$ cat src/rtl/mem_port_arbiter.sv
// mem_port_arbiter
// Shares one single-port memory between the instruction-fetch path (if_*)
// and the load/store path (d_*). One access is in flight at a time; a
// granted access is held for MEM_LAT cycles and completes with a
// one-cycle rvalid pulse to its owner. Ties are broken round-robin.
//
// Ports:
//   clk, reset          clock (rising edge), async active-low reset
//   if_req/if_addr      fetch request (always a read), held until if_gnt
//   if_gnt/if_rvalid    fetch accepted / fetch data valid (if_rdata)
//   d_req/d_we/d_addr/d_wdata  data request, held until d_gnt
//   d_gnt/d_rvalid      data accepted / read data valid or write done (d_rdata)
//   mem_en/mem_we/mem_addr/mem_wdata/mem_rdata  memory port
//   busy                access in flight
//
// state | meaning
// IDLE  | no access in flight; arbitrate and issue in the same cycle
// WAIT  | counting memory latency; rvalid on the last count
module mem_port_arbiter #(
    parameter int ADDR_W  = 32,
    parameter int DATA_W  = 32,
    parameter int MEM_LAT = 2
) (
    input  logic              clk,
    input  logic              reset,
    input  logic              if_req,
    input  logic [ADDR_W-1:0] if_addr,
    output logic              if_gnt,
    output logic              if_rvalid,
    output logic [DATA_W-1:0] if_rdata,
    input  logic              d_req,
    input  logic              d_we,
    input  logic [ADDR_W-1:0] d_addr,
    input  logic [DATA_W-1:0] d_wdata,
    output logic              d_gnt,
    output logic              d_rvalid,
    output logic [DATA_W-1:0] d_rdata,
    output logic              mem_en,
    output logic              mem_we,
    output logic [ADDR_W-1:0] mem_addr,
    output logic [DATA_W-1:0] mem_wdata,
    input  logic [DATA_W-1:0] mem_rdata,
    output logic              busy
);

    localparam int CNT_W = $clog2(MEM_LAT + 1);

    typedef enum logic {
        IDLE = 1'b0,
        WAIT = 1'b1
    } state_t;

    // Requester encoding for owner/last: 0 = fetch, 1 = data.
    localparam logic SEL_IF = 1'b0;
    localparam logic SEL_D  = 1'b1;

    state_t             state, state_nxt;
    logic               owner, last;
    logic               owner_we;
    logic [CNT_W-1:0]   cnt;
    logic               sel_d;
    logic               issue;
    logic               done;

    // Data wins when it is the only requester, or on a tie when fetch went last.
    assign sel_d = d_req && (!if_req || (last == SEL_IF));

    always_ff @(posedge clk or negedge reset) begin
        if (!reset) begin
            state    <= IDLE;
            cnt      <= '0;
            owner    <= SEL_IF;
            last     <= SEL_D;
            owner_we <= 1'b0;
        end else begin
            state <= state_nxt;
            if (issue) begin
                owner    <= sel_d;
                last     <= sel_d;
                owner_we <= sel_d && d_we;
                cnt      <= CNT_W'(MEM_LAT);
            end else if (state == WAIT) begin
                cnt <= cnt - CNT_W'(1);
            end
        end
    end

    always_comb begin
        state_nxt = state;
        issue     = 1'b0;
        done      = 1'b0;
        if_gnt    = 1'b0;
        d_gnt     = 1'b0;
        mem_en    = 1'b0;
        mem_we    = 1'b0;
        mem_addr  = '0;
        mem_wdata = '0;
        if_rvalid = 1'b0;
        d_rvalid  = 1'b0;
        if_rdata  = '0;
        d_rdata   = '0;
        busy      = 1'b0;

        // Everything is forced low while reset is held, combinational paths included.
        if (reset) begin
            case (state)
                IDLE: begin
                    if (if_req || d_req) begin
                        issue     = 1'b1;
                        state_nxt = WAIT;
                        mem_en    = 1'b1;
                        if (sel_d) begin
                            d_gnt     = 1'b1;
                            mem_we    = d_we;
                            mem_addr  = d_addr;
                            mem_wdata = d_wdata;
                        end else begin
                            if_gnt   = 1'b1;
                            mem_addr = if_addr;
                        end
                    end
                end
                WAIT: begin
                    busy = 1'b1;
                    if (cnt == CNT_W'(1)) begin
                        done      = 1'b1;
                        state_nxt = IDLE;
                    end
                end
                default: state_nxt = IDLE;
            endcase

            if (done) begin
                if (owner == SEL_D) begin
                    d_rvalid = 1'b1;
                    d_rdata  = owner_we ? '0 : mem_rdata;
                end else begin
                    if_rvalid = 1'b1;
                    if_rdata  = mem_rdata;
                end
            end
        end
    end

endmodule

$ cat config.mk
export PLATFORM = ihp-sg13g2
export DESIGN_NAME = mem_port_arbiter
export DESIGN_NICKNAME = d
export VERILOG_FILES = /design/src/rtl/mem_port_arbiter.sv
export SDC_FILE = /design/constraint.sdc
export NUM_CORES = 1
export LEC_CHECK = 0
export BUFFER_PORTS_ARGS = -buffer_cell sg13g2_buf_2
export CAP_MARGIN = 15
export CORE_MARGIN = 22
export CORE_UTILIZATION = 28
export DETAILED_ROUTE_END_ITERATION = 12
export GPL_TIMING_DRIVEN = 0
export PLACE_DENSITY = 0.75
export SYNTH_ARGS = -nofsm -noshare
export SYNTH_HDL_FRONTEND = slang
export SYNTH_SLANG_ARGS = --single-unit
$ cat constraint.sdc
create_clock -name clk -period 1.1 [get_ports clk]
set_input_delay 0.22 -clock clk [delete_from_list [all_inputs] [get_ports clk]]
set_output_delay 0.22 -clock clk [all_outputs]
set_load 0.02 [all_outputs]
==> out/metrics.cfg, run 1 <==
[synthesis]
seq_area_frac_synth = 0.115
synth_warnings = 1
yosysMostFrequentCell = and2_1
synth_flop_cell = dfrbpq_1
ys_ff_latch = 6
synth_area_per_cell_um2 = 11.8
synthTopCellsByArea = and2_1, and4_1, a21o_1
syn_area_mm2 = 0.00256
ys_types = 19
syn-num-nets = 351
synthCells = 218
yosys.area.top_type_share = 0.340
ys_top_cells_by_count = and2_1, a21o_1, and4_1
synth_area_leader_cell = and2_1

[run_status]
failed_checks = negative setup slack
status = finished, violations left

[detailed_routing]
antenna_left = 0
via_per_inst = 5.90
vias = 3199
drt_iter0_markers = 308
wl_um = 22400
drc = 0
first_pass_iters = 4
post_drt_wl_per_cell_um = 41.3

[cts]
cts_buffer_depth = 2
cts_made_buffers = 3
cts_tree = done
clkLatencyLatePin_ns = 0.16
cts_htree_levels = 1
cts_hold_buf = 0
root_buffer = buf_4
path_clk_slew_ns = 0.04
clock_sinks = 6

[placement]
place_area_mm2 = 0.00515
hpwl_um = 13500
gp_congestion = 0.661
io_buffers = 267

[pwr]
p_leak_nw = 221
p_per_area_mw_per_mm2 = 412
total_power_mw = 3.50
vdd_drop_max_uv = 12600

[critical_path]
crit_fanout = 8
critPathLaunchType = flop
reg2reg_slack_ns = 0
cp.arrival_ns = 1.17
worstPathRequired_ns = 0.88
crit_path_end_kind = output port
critPathKind = flop to output port

[sta]
relSlewSlack = 0.910
timing.final.ws_setup_ns = -0.288
rsz0062_at_grt = true
tightest_slew_ns = 0.227
finalSetupViolations = 133
final_max_slew_viol_count = 0
hold_viol = 0
fmax_mhz = 720
period_needed_ns = 1.39
skew_ns = 0.00379
period_share = 1.26
drv_fanout = 0
tns_ns = -29.98

[grt]
grt.metal2_usage = 0.349
grt_util_metal3 = 0.202
grt_max_degree = 9
grt_pass1_wl_um = 27900
grt_most_used_layer = Metal2
grt_pass1_vias = 2976
grt.metal4_usage = 0.0109
grt-ovfl-total = 0
antenna_found_initial = 0
grt_usage = 0.136

[layout]
synthToLayoutAreaGrowth_pct = 231
drive_gt1_frac = 0.681
nNetsFinal = 677
n_fill_cell = 176
antenna_cells = 0
fin_area_mm2 = 0.00848

[run]
drv_cap = 0

[floorplan]
start_util = 0.284
io_pins = 268
rows = 25
nWellTaps = 0
die_h_um = 140
die_area_mm2 = 0.0195
fp.coreArea_mm2 = 0.00903
die_width_um = 140

[hold_path]
hold_path_class = primary input to asynchronous set/reset pin

## where the power goes
group | total [mW] | internal [mW] | switching [mW]
Clock | 0.167 | 0.0997 | 0.0676
Combinational | 2.81 | 1.70 | 1.11
Sequential | 0.518 | 0.450 | 0.0674
## sequential cells by signal, indices dropped and copies added (netlist names)
| signal | cells |
|---|---|
| owner | 1 |
| last | 1 |
| state | 1 |
| owner_we | 1 |
| cnt | 2 |
## per-layer routing
metal	wire length [um]	vias up
Metal5	0	-
Metal4	1660	0
Metal3	9440	204
Metal2	11300	1595
Metal1	-	1400
## placed cells by master, fill, tap and decap left out
| cell type | n |
|---|---|
| buf_8 | 150 |
| buf_2 | 148 |
| and2_1 | 60 |
| and2_2 | 36 |
| a21o_1 | 36 |
| and4_1 | 32 |
| buf_1 | 25 |
| buf_16 | 21 |
| inv_1 | 5 |
| dfrbpq_1 | 4 |
| nor2b_1 | 3 |
| nor3_2 | 3 |
| nand2_1 | 3 |
| buf_4 | 3 |
| nand2b_2 | 2 |
| o21ai_1 | 2 |
| nand2_2 | 2 |
| dfrbpq_2 | 2 |
| nor2b_2 | 1 |
| nor3_1 | 1 |
| nor4_2 | 1 |
| and3_1 | 1 |
| xnor2_1 | 1 |
## cell type report
cell class	instances	area (um2)	area share
inverter	5	27.2	0.00321
multi-input combinational	184	2100	0.247
clock buffer	3	43.5	0.00514
buffer	23	539	0.0636
timing repair buffer	321	5480	0.646
sequential	6	298	0.0351
## cell families after synthesis
| logic type | Yosys count | synth area share |
|---|---|---|
| AND/OR/NAND/NOR | 145 | 0.593 |
| AO/OA/AOI/OAI | 38 | 0.186 |
| XOR/XNOR | 1 | 0.00567 |
| flip-flops | 6 | 0.115 |
| buffers and inverters | 28 | 0.101 |
## stage by stage
stage,setup WS (ns),instances,hold WS [ns],utilization
5_1_grt,-0.342,542,0.216,0.939
4_1_cts,-0.254,536,0.217,0.885
2_1_floorplan,0.000329,218,0.302,-
3_5_place_dp,-0.697,508,0.316,0.571
6_report,-0.288,542,0.219,0.939
3_3_place_gp,-0.271,485,0.310,0.552
## critical path, stage by stage (launching register included)
cell and delay (ns):
dfrbpq_1 0.18, nand2b_2 0.14, nor3_2 0.21, buf_2 0.16, buf_8 0.09, and2_1 0.12, buf_8 0.10
## worst paths after layout
kind,startpoint,end,cells after the start
min,reset,owner$_DFFE_PN0P_,1
min in group clk,d_we,owner_we$_DFFE_PN0P_,4
max in group asynchronous,reset,cnt[1]$_DFFE_PN0P_,3
min reg2reg,last$_DFFE_PN1P_,last$_DFFE_PN1P_,1
max,cnt[1]$_DFFE_PN0P_,if_rdata[29],6
max reg2reg,state$_DFFE_PN0P_,owner_we$_DFFE_PN0P_,8
## what timing repair did
item / CTS / global route
pin swaps: 129 / 14
setup buffers: 28 / 9
gates resized for setup: 215 / 71
endpoints found under the setup margin: 138 / 138
gates cloned: 0 / 0
Note: power is estimated with default switching activity, not from simulation.
==> run 2, diff against run 1 <==
--- a/config.mk
+++ b/config.mk
@@ -7,9 +7,11 @@
 export LEC_CHECK = 0
 export BUFFER_PORTS_ARGS = -buffer_cell sg13g2_buf_2
 export CAP_MARGIN = 15
+export CORE_ASPECT_RATIO = 0.7
 export CORE_MARGIN = 22
 export CORE_UTILIZATION = 28
 export DETAILED_ROUTE_END_ITERATION = 12
+export GPL_ROUTABILITY_DRIVEN = 1
 export GPL_TIMING_DRIVEN = 0
 export PLACE_DENSITY = 0.75
 export SYNTH_ARGS = -nofsm -noshare
==> out/metrics.cfg, run 2 <==
[floorplan]
die_h_um = 124  ; was 140 um
start_util = 0.297  ; was 0.284
rows = 20  ; was 25
io_pins = 268  ; unchanged
die_width_um = 158  ; was 140 um

[synthesis]
synthCells = 218  ; unchanged
seq_area_frac_synth = 0.115  ; unchanged
ys_top_cells_by_count = and2_1, a21o_1, and4_1  ; unchanged
synthTopCellsByArea = and2_1, and4_1, a21o_1  ; unchanged
synth_flop_cell = dfrbpq_1  ; unchanged
synth_area_per_cell_um2 = 11.8  ; unchanged
yosysMostFrequentCell = and2_1  ; unchanged
ys_ff_latch = 6  ; unchanged
synth_compound_area_frac = 0.186  ; unchanged
synth_area_leader_cell = and2_1  ; unchanged
synth_comb_area_leader = simple AND/OR/NAND/NOR gates  ; unchanged
synthMuxAreaShare = 0  ; unchanged
yosys.area.top_type_share = 0.340  ; unchanged
synth-simple-area-share = 0.593  ; unchanged
syn-num-nets = 351  ; unchanged
synth_xor_area_frac = 0.00567  ; unchanged
syn_area_mm2 = 0.00256  ; unchanged
ys_types = 19  ; unchanged
synth_warnings = 1  ; unchanged

[cts]
clock_sinks = 6  ; unchanged
cts_htree_levels = 1  ; unchanged
root_buffer = buf_4  ; unchanged
cts_hold_buf = 0  ; unchanged
cts_buffer_depth = 2  ; unchanged
cts_made_buffers = 3  ; unchanged

[placement]
place_inst = 508  ; unchanged
gp_congestion = 0.624  ; was 0.661
io_buffers = 267  ; unchanged
hpwl_um = 13200  ; was 13500 um
place_area_mm2 = 0.00515  ; unchanged

[grt]
grt_max_degree = 9
antenna_found_initial = 0

[sta]
crit_endpoint = d_rdata[30]
worst_endpoint_kind = top-level output

[run_status]
lastStage = 5_1_grt
status = aborted with a tool error  ; was finished, violations left
firstError = [ERROR DPL-0033] detailed placement checks failed during check placement.

## run 2: cell families after synthesis
logic type | Yosys count
compound gates | 38
buf+inv | 28
flops | 6
xor+xnor | 1
simple gates | 145
## run 2: stage by stage
stage | setup slack [ns] | hold WS, ns | setup TNS (ns) | util
2_1_floorplan | 0.000329 | 0.302 | 0 | -
3_3_place_gp | -0.256 | 0.314 | -27.96 | 0.577
3_5_place_dp | -0.680 | 0.325 | -66.44 | 0.596
4_1_cts | -0.234 | 0.217 | -24.16 | 0.852
## run 2: what timing repair did
action                     in CTS
pin swaps                     100
setup endpoints to repair     134
resized for setup             170
cloned                          0
setup buffers                  24
==> run 3, diff against run 2 <==
--- a/config.mk
+++ b/config.mk
@@ -7,13 +7,12 @@
 export LEC_CHECK = 0
 export BUFFER_PORTS_ARGS = -buffer_cell sg13g2_buf_2
 export CAP_MARGIN = 15
-export CORE_ASPECT_RATIO = 0.7
 export CORE_MARGIN = 22
-export CORE_UTILIZATION = 28
+export CORE_UTILIZATION = 31
 export DETAILED_ROUTE_END_ITERATION = 12
 export GPL_ROUTABILITY_DRIVEN = 1
 export GPL_TIMING_DRIVEN = 0
-export PLACE_DENSITY = 0.75
+export PLACE_DENSITY_LB_ADDON = 0.15
 export SYNTH_ARGS = -nofsm -noshare
 export SYNTH_HDL_FRONTEND = slang
 export SYNTH_SLANG_ARGS = --single-unit
==> constraint.sdc (replaced) <==
create_clock -name clk -period 1.43 [get_ports clk]
set_input_delay 0.286 -clock clk [delete_from_list [all_inputs] [get_ports clk]]
set_output_delay 0.286 -clock clk [all_outputs]
set_load 0.02 [all_outputs]
==> out/metrics.cfg, run 3 (synthesized netlist as in run 1, its figures left out) <==
[run_status]
status = finished, violations left  ; was aborted with a tool error
failed_checks = negative setup slack

[critical_path]
r2r_start = state$_DFFE_PN0P_
path_cells = buf_2 > nor2b_2 > nor3_2 > buf_2 > buf_8 > buf_8 > buf_16 > and2_1 > buf_8
rr_worst_depth = 7
cp.arrival_ns = 1.15
crit_fanout = 8
r2r_end = owner$_DFFE_PN0P_
reg2reg_slack_ns = 0.48
path_common_cell = buf_8
critPathSlowestCell = nor2b_2
critPathMaxStageDelay_ns = 0.11
critPathLaunchType = primary input
worstPathRequired_ns = 1.14
critPathKind = primary input to output port
crit_path_end_kind = output port
cp.buffers_inverters = 6
crit_family = buffers and inverters

[pwr]
p_per_area_mw_per_mm2 = 313
vdd_drop_max_uv = 3970
p_leak_nw = 180

[layout]
layout_common_cells = buf_2, and2_1, buf_8
final_cells = 532
antenna_cells = 0
largest_reg_flops = 2
synthToLayoutAreaGrowth_pct = 152
final_common_cell = buf_2
nNetsFinal = 667
largest_register = cnt
drive_gt1_frac = 0.596

[placement]
dp_slack_ns = -0.497  ; was -0.680 ns
place_inst = 508  ; unchanged
io_buffers = 267  ; unchanged
gp_congestion = 0.628  ; was 0.624
hpwl_um = 13300  ; was 13200 um

[floorplan]
die_area_mm2 = 0.0182
die_width_um = 135  ; was 158 um
die_h_um = 135  ; was 124 um
start_util = 0.325  ; was 0.297
rows = 23  ; was 20
io_pins = 268  ; unchanged
fp.coreArea_mm2 = 0.00789
nWellTaps = 0

[sta]
finalSetupViolations = 1
drv_fanout = 0
final_max_slew_viol_count = 0
period_share = 1.00
rsz0062_at_grt = true
relSlewSlack = 0.873
skew_ns = 0.00104
fmax_mhz = 697
hold_ws_ns = 0.284
timing.final.ws_setup_ns = -0.00467
hold_viol = 0
period_needed_ns = 1.43
tightest_slew_ns = 0.320
tns_ns = -0.00467

[cts]
cts_tree = done
clock_sinks = 6  ; unchanged
cts_made_buffers = 3  ; unchanged
path_clk_slew_ns = 0.03
cts_buffer_depth = 2  ; unchanged
root_buffer = buf_4  ; unchanged
cts_hold_buf = 0  ; unchanged
clkLatencyLatePin_ns = 0.16
cts_htree_levels = 1  ; unchanged

[detailed_routing]
wl_metal2_um = 9610
first_pass_iters = 4
vias = 2742
antenna_left = 0
post_drt_wl_per_cell_um = 32.1
drc = 0
via_per_inst = 5.15
drt_iter0_markers = 143
wl_metal4_um = 449
wl_um = 17100
metal3_length_um = 7000

[hold_path]
hold_path_class = primary input to asynchronous set/reset pin

[grt]
grt_pass1_vias = 2593
grt_usage = 0.105
grt_pass1_wl_um = 20400
grt_max_degree = 9
grt-ovfl-total = 0
antenna_found_initial = 0

[run]
drv_cap = 0

==> run 3: routing by layer <==
layer,part of all wire,GRT usage,vias up
Metal1,-,-,1377
Metal2,0.56,0.276,1296
Metal3,0.41,0.158,69
Metal4,0.026,0,0
Metal5,0,0,-
==> run 3: power by group <==
part | internal [mW] | total, mW | switching (mW)
combinational | 0.839 | 1.52 | 0.677
clock | 0.0763 | 0.117 | 0.0402
sequential | 0.344 | 0.390 | 0.0461
total | 1.26 | 2.02 | 0.764
==> run 3: worst max path at each step <==
| stage | from | to | slack (ns) | depth (start not counted) |
|---|---|---|---|---|
| 2_1_floorplan | reset | d_rdata[10] | 0.21 | 4 |
| 3_3_place_gp | reset | d_rdata[15] | -0.1 | 6 |
| 3_5_place_dp | reset | mem_addr[29] | -0.50 | 10 |
| 4_1_cts | reset | mem_addr[24] | 0.00007 | 9 |
| 5_1_grt | if_req | mem_wdata[8] | -0.05 | 9 |
| 6_report | if_req | mem_wdata[7] | -0.005 | 9 |
==> run 3: area by class of cell <==
class | count | area [um2]
Buffer | 23 | 401
Clock buffer | 3 | 43.5
Fill cell | 326 | 1420
Inverter | 5 | 27.2
Multi-Input combinational cell | 184 | 2030
Sequential cell | 6 | 296
Timing Repair Buffer | 311 | 3670
==> run 3: worst register-to-register path, delay by kind of cell (launching register included) <==
kind,cells,stage delay (ns)
buffers and inverters,4,0.35
flip-flops,1,0.21
AO/OA/AOI/OAI,1,0.07
AND/OR/NAND/NOR,2,0.21
==> run 3: repair_timing <==
action / 4_1_cts / 5_1_grt
setup buffers: 16 / 5
pin swaps: 7 / 37
gates resized for setup: 60 / 54
gates cloned: 0 / 0
setup endpoints to repair: 128 / 106
==> run 3: through the flow <==
step / util / total power [mW] / instance area, um2
after floorplan: - / 0.981 / 2560
after global placement: 0.632 / 1.41 / 4980
after detailed placement: 0.653 / 1.47 / 5150
after CTS: 0.738 / 1.81 / 5820
after global routing: 0.820 / 2.11 / 6470
final: 0.820 / 2.02 / 6470
==> run 4, diff against run 3 <==
--- a/config.mk
+++ b/config.mk
@@ -7,12 +7,15 @@
 export LEC_CHECK = 0
 export BUFFER_PORTS_ARGS = -buffer_cell sg13g2_buf_2
 export CAP_MARGIN = 15
+export CELL_PAD_IN_SITES_DETAIL_PLACEMENT = 0
+export CELL_PAD_IN_SITES_GLOBAL_PLACEMENT = 1
 export CORE_MARGIN = 22
-export CORE_UTILIZATION = 31
+export CORE_UTILIZATION = 19
 export DETAILED_ROUTE_END_ITERATION = 12
 export GPL_ROUTABILITY_DRIVEN = 1
 export GPL_TIMING_DRIVEN = 0
 export PLACE_DENSITY_LB_ADDON = 0.15
+export SKIP_LAST_GASP = 1
 export SYNTH_ARGS = -nofsm -noshare
 export SYNTH_HDL_FRONTEND = slang
 export SYNTH_SLANG_ARGS = --single-unit
==> out/metrics.cfg, run 4 (synthesized netlist as in run 1, its figures left out) <==
[run_status]
status = completed  ; was finished, violations left

[layout]
nNetsFinal = 688  ; was 667
drive_gt1_frac = 0.584  ; was 0.596
antenna_cells = 0  ; unchanged
final_common_cell = buf_2  ; unchanged
final_cells = 553  ; was 532
largest_register = cnt  ; unchanged
synthToLayoutAreaGrowth_pct = 168  ; was 152%
layout_common_cells = buf_2, and2_1, buf_8  ; unchanged
n_fill_cell = 798  ; was 326
largest_reg_flops = 2  ; unchanged

[floorplan]
start_util = 0.195  ; was 0.325
die_h_um = 160  ; was 135 um
fp.coreArea_mm2 = 0.0131  ; was 0.00789 mm2
rows = 30  ; was 23
nWellTaps = 0  ; unchanged
io_pins = 268  ; unchanged
die_area_mm2 = 0.0256  ; was 0.0182 mm2
die_width_um = 160  ; was 135 um

[critical_path]
crit_path_end_kind = output port  ; unchanged
cp.arrival_ns = 1.10  ; was 1.15 ns
critPathKind = flop to output port  ; was primary input to output port
crit_fanout = 8  ; unchanged
crit_family = buffers and inverters  ; unchanged
path_cells = nand2b_1 > nor3_2 > buf_2 > buf_8 > buf_16 > buf_16 > and2_1 > buf_8  ; was buf_2 > nor2b_2 > nor3_2 > buf_2 > buf_8 > buf_8 > buf_16 > and2_1 > buf_8
critPathLaunchType = flop  ; was primary input
critPathSlowestCell = dfrbpq_2  ; was nor2b_2
critPathMaxStageDelay_ns = 0.20  ; was 0.11 ns
cp.buffers_inverters = 5  ; was 6
worstPathRequired_ns = 1.14  ; about the same

[run]
drv_cap = 0  ; unchanged

[placement]
io_buffers = 267  ; unchanged
gp_congestion = 0.635  ; was 0.628
place_inst = 508  ; unchanged
hpwl_um = 13700  ; was 13300 um

[sta]
relSlewSlack = 0.928  ; was 0.873
final_max_slew_viol_count = 0  ; unchanged
rsz0062_at_grt = true  ; unchanged
finalSetupViolations = 0  ; was 1
hold_viol = 0  ; unchanged
skew_ns = 0.00202  ; was 0.00104 ns
drv_fanout = 0  ; unchanged
fmax_mhz = 721  ; was 697 MHz
period_needed_ns = 1.39  ; was 1.43 ns
period_share = 0.969  ; was 1.00
tightest_slew_ns = 0.181  ; was 0.320 ns

[detailed_routing]
via_per_inst = 4.78  ; was 5.15
vias = 2641  ; was 2742
metal3_length_um = 6540  ; was 7000 um
drc = 0  ; unchanged
wl_metal4_um = 272  ; was 449 um
wl_um = 16200  ; was 17100 um
post_drt_wl_per_cell_um = 29.4  ; was 32.1 um
drt_iter0_markers = 78  ; was 143
first_pass_iters = 4  ; unchanged
wl_metal2_um = 9430  ; was 9610 um
antenna_left = 0  ; unchanged

[cts]
clkLatencyLatePin_ns = 0.16  ; about the same
cts_buffer_depth = 2  ; unchanged
cts_made_buffers = 3  ; unchanged
clock_sinks = 6  ; unchanged
path_clk_slew_ns = 0.03  ; about the same
cts_hold_buf = 0  ; unchanged
cts_tree = done  ; unchanged
cts_htree_levels = 1  ; unchanged
root_buffer = buf_4  ; unchanged

[pwr]
p_leak_nw = 476  ; was 180 nW
total_power_mw = 2.08  ; was 2.02 mW
p_per_area_mw_per_mm2 = 303  ; was 313 mW/mm2
vdd_drop_max_uv = 3830  ; was 3970 uV

[grt]
grt_pass1_wl_um = 21700  ; was 20400 um
grt_usage = 0.0777  ; was 0.105
antenna_found_initial = 0  ; unchanged
grt-ovfl-total = 0  ; unchanged
grt_pass1_vias = 2714  ; was 2593
grt_max_degree = 9  ; unchanged

[hold_path]
hold_path_class = flop to flop  ; was primary input to asynchronous set/reset pin

-- run 4: cell types whose count changed in the layout (fill, tap and decap cells not counted), sizes merged --
cell  previous run  this run
buf            337       358
-- run 4: report_power, final --
part / switching, mW / total, mW / internal [mW]
registers: 0.0444 / 0.391 / 0.347
logic: 0.672 / 1.57 / 0.902
clock network: 0.0387 / 0.115 / 0.0763
total: 0.755 / 2.08 / 1.32
-- run 4: cell type report --
class / instances / area, um2 / area share
multi-input cells: 184 / 2020 / 0.295
flip-flops and latches: 6 / 298 / 0.0434
inverters: 5 / 29.0 / 0.00424
clock buffers: 3 / 43.5 / 0.00635
plain buffers: 23 / 357 / 0.0521
repair buffers: 332 / 4110 / 0.599
-- run 4: worst reg2reg max path, stage delays in order (launching register included) --
cell and delay (ns):
dfrbpq_2 0.20, buf_1 0.08, nor2b_2 0.06, buf_8 0.09
buf_1 0.11, o21ai_1 0.07, buf_4 0.09, buf_1 0.08
a21o_1 0.11
-- run 4: worst paths after layout --
| kind | depth (start not counted) | start | to | slack [ns] |
|---|---|---|---|---|
| worst max-delay path | 8 | state$_DFFE_PN0P_ | mem_wdata[19] | 0.04 |
| worst min-delay path | 1 | owner_we$_DFFE_PN0P_ | owner_we$_DFFE_PN0P_ | 0.33 |
| worst max register to register | 8 | state$_DFFE_PN0P_ | owner$_DFFE_PN0P_ | 0.41 |
| worst min register to register | 1 | owner_we$_DFFE_PN0P_ | owner_we$_DFFE_PN0P_ | 0.33 |
| max in group asynchronous | 3 | reset | owner_we$_DFFE_PN0P_ | 0.95 |
| min in group asynchronous | 2 | reset | cnt[1]$_DFFE_PN0P_ | 0.35 |
-- run 4: routing by layer --
metal	GRT usage	share of wire	up-vias
Metal4	0	0.017	0
Metal1	-	-	1418
Metal2	0.205	0.58	1197
Metal3	0.116	0.40	26
Metal5	0	0	-
-- run 4: stage by stage --
stage	cell area (um2)	hold slack [ns]	worst slack [ns]	util	setup TNS, ns
global route	6850	0.340	-0.0523	0.523	-1.19
CTS	6020	0.279	-0.00123	0.459	-0.00123
global placement	4980	0.319	-0.0991	0.380	-6.76
finish	6850	0.329	0.0439	0.523	0
detailed placement	5150	0.324	-0.469	0.393	-41.13
floorplan	2560	0.302	0.211	-	0
-- run 4: timing repair --
| action | 4_1_cts | 5_1_grt |
|---|---|---|
| pin swaps | 13 | 46 |
| setup endpoints to repair | 130 | 115 |
| setup buffers | 33 | 14 |
| resized for setup | 72 | 69 |
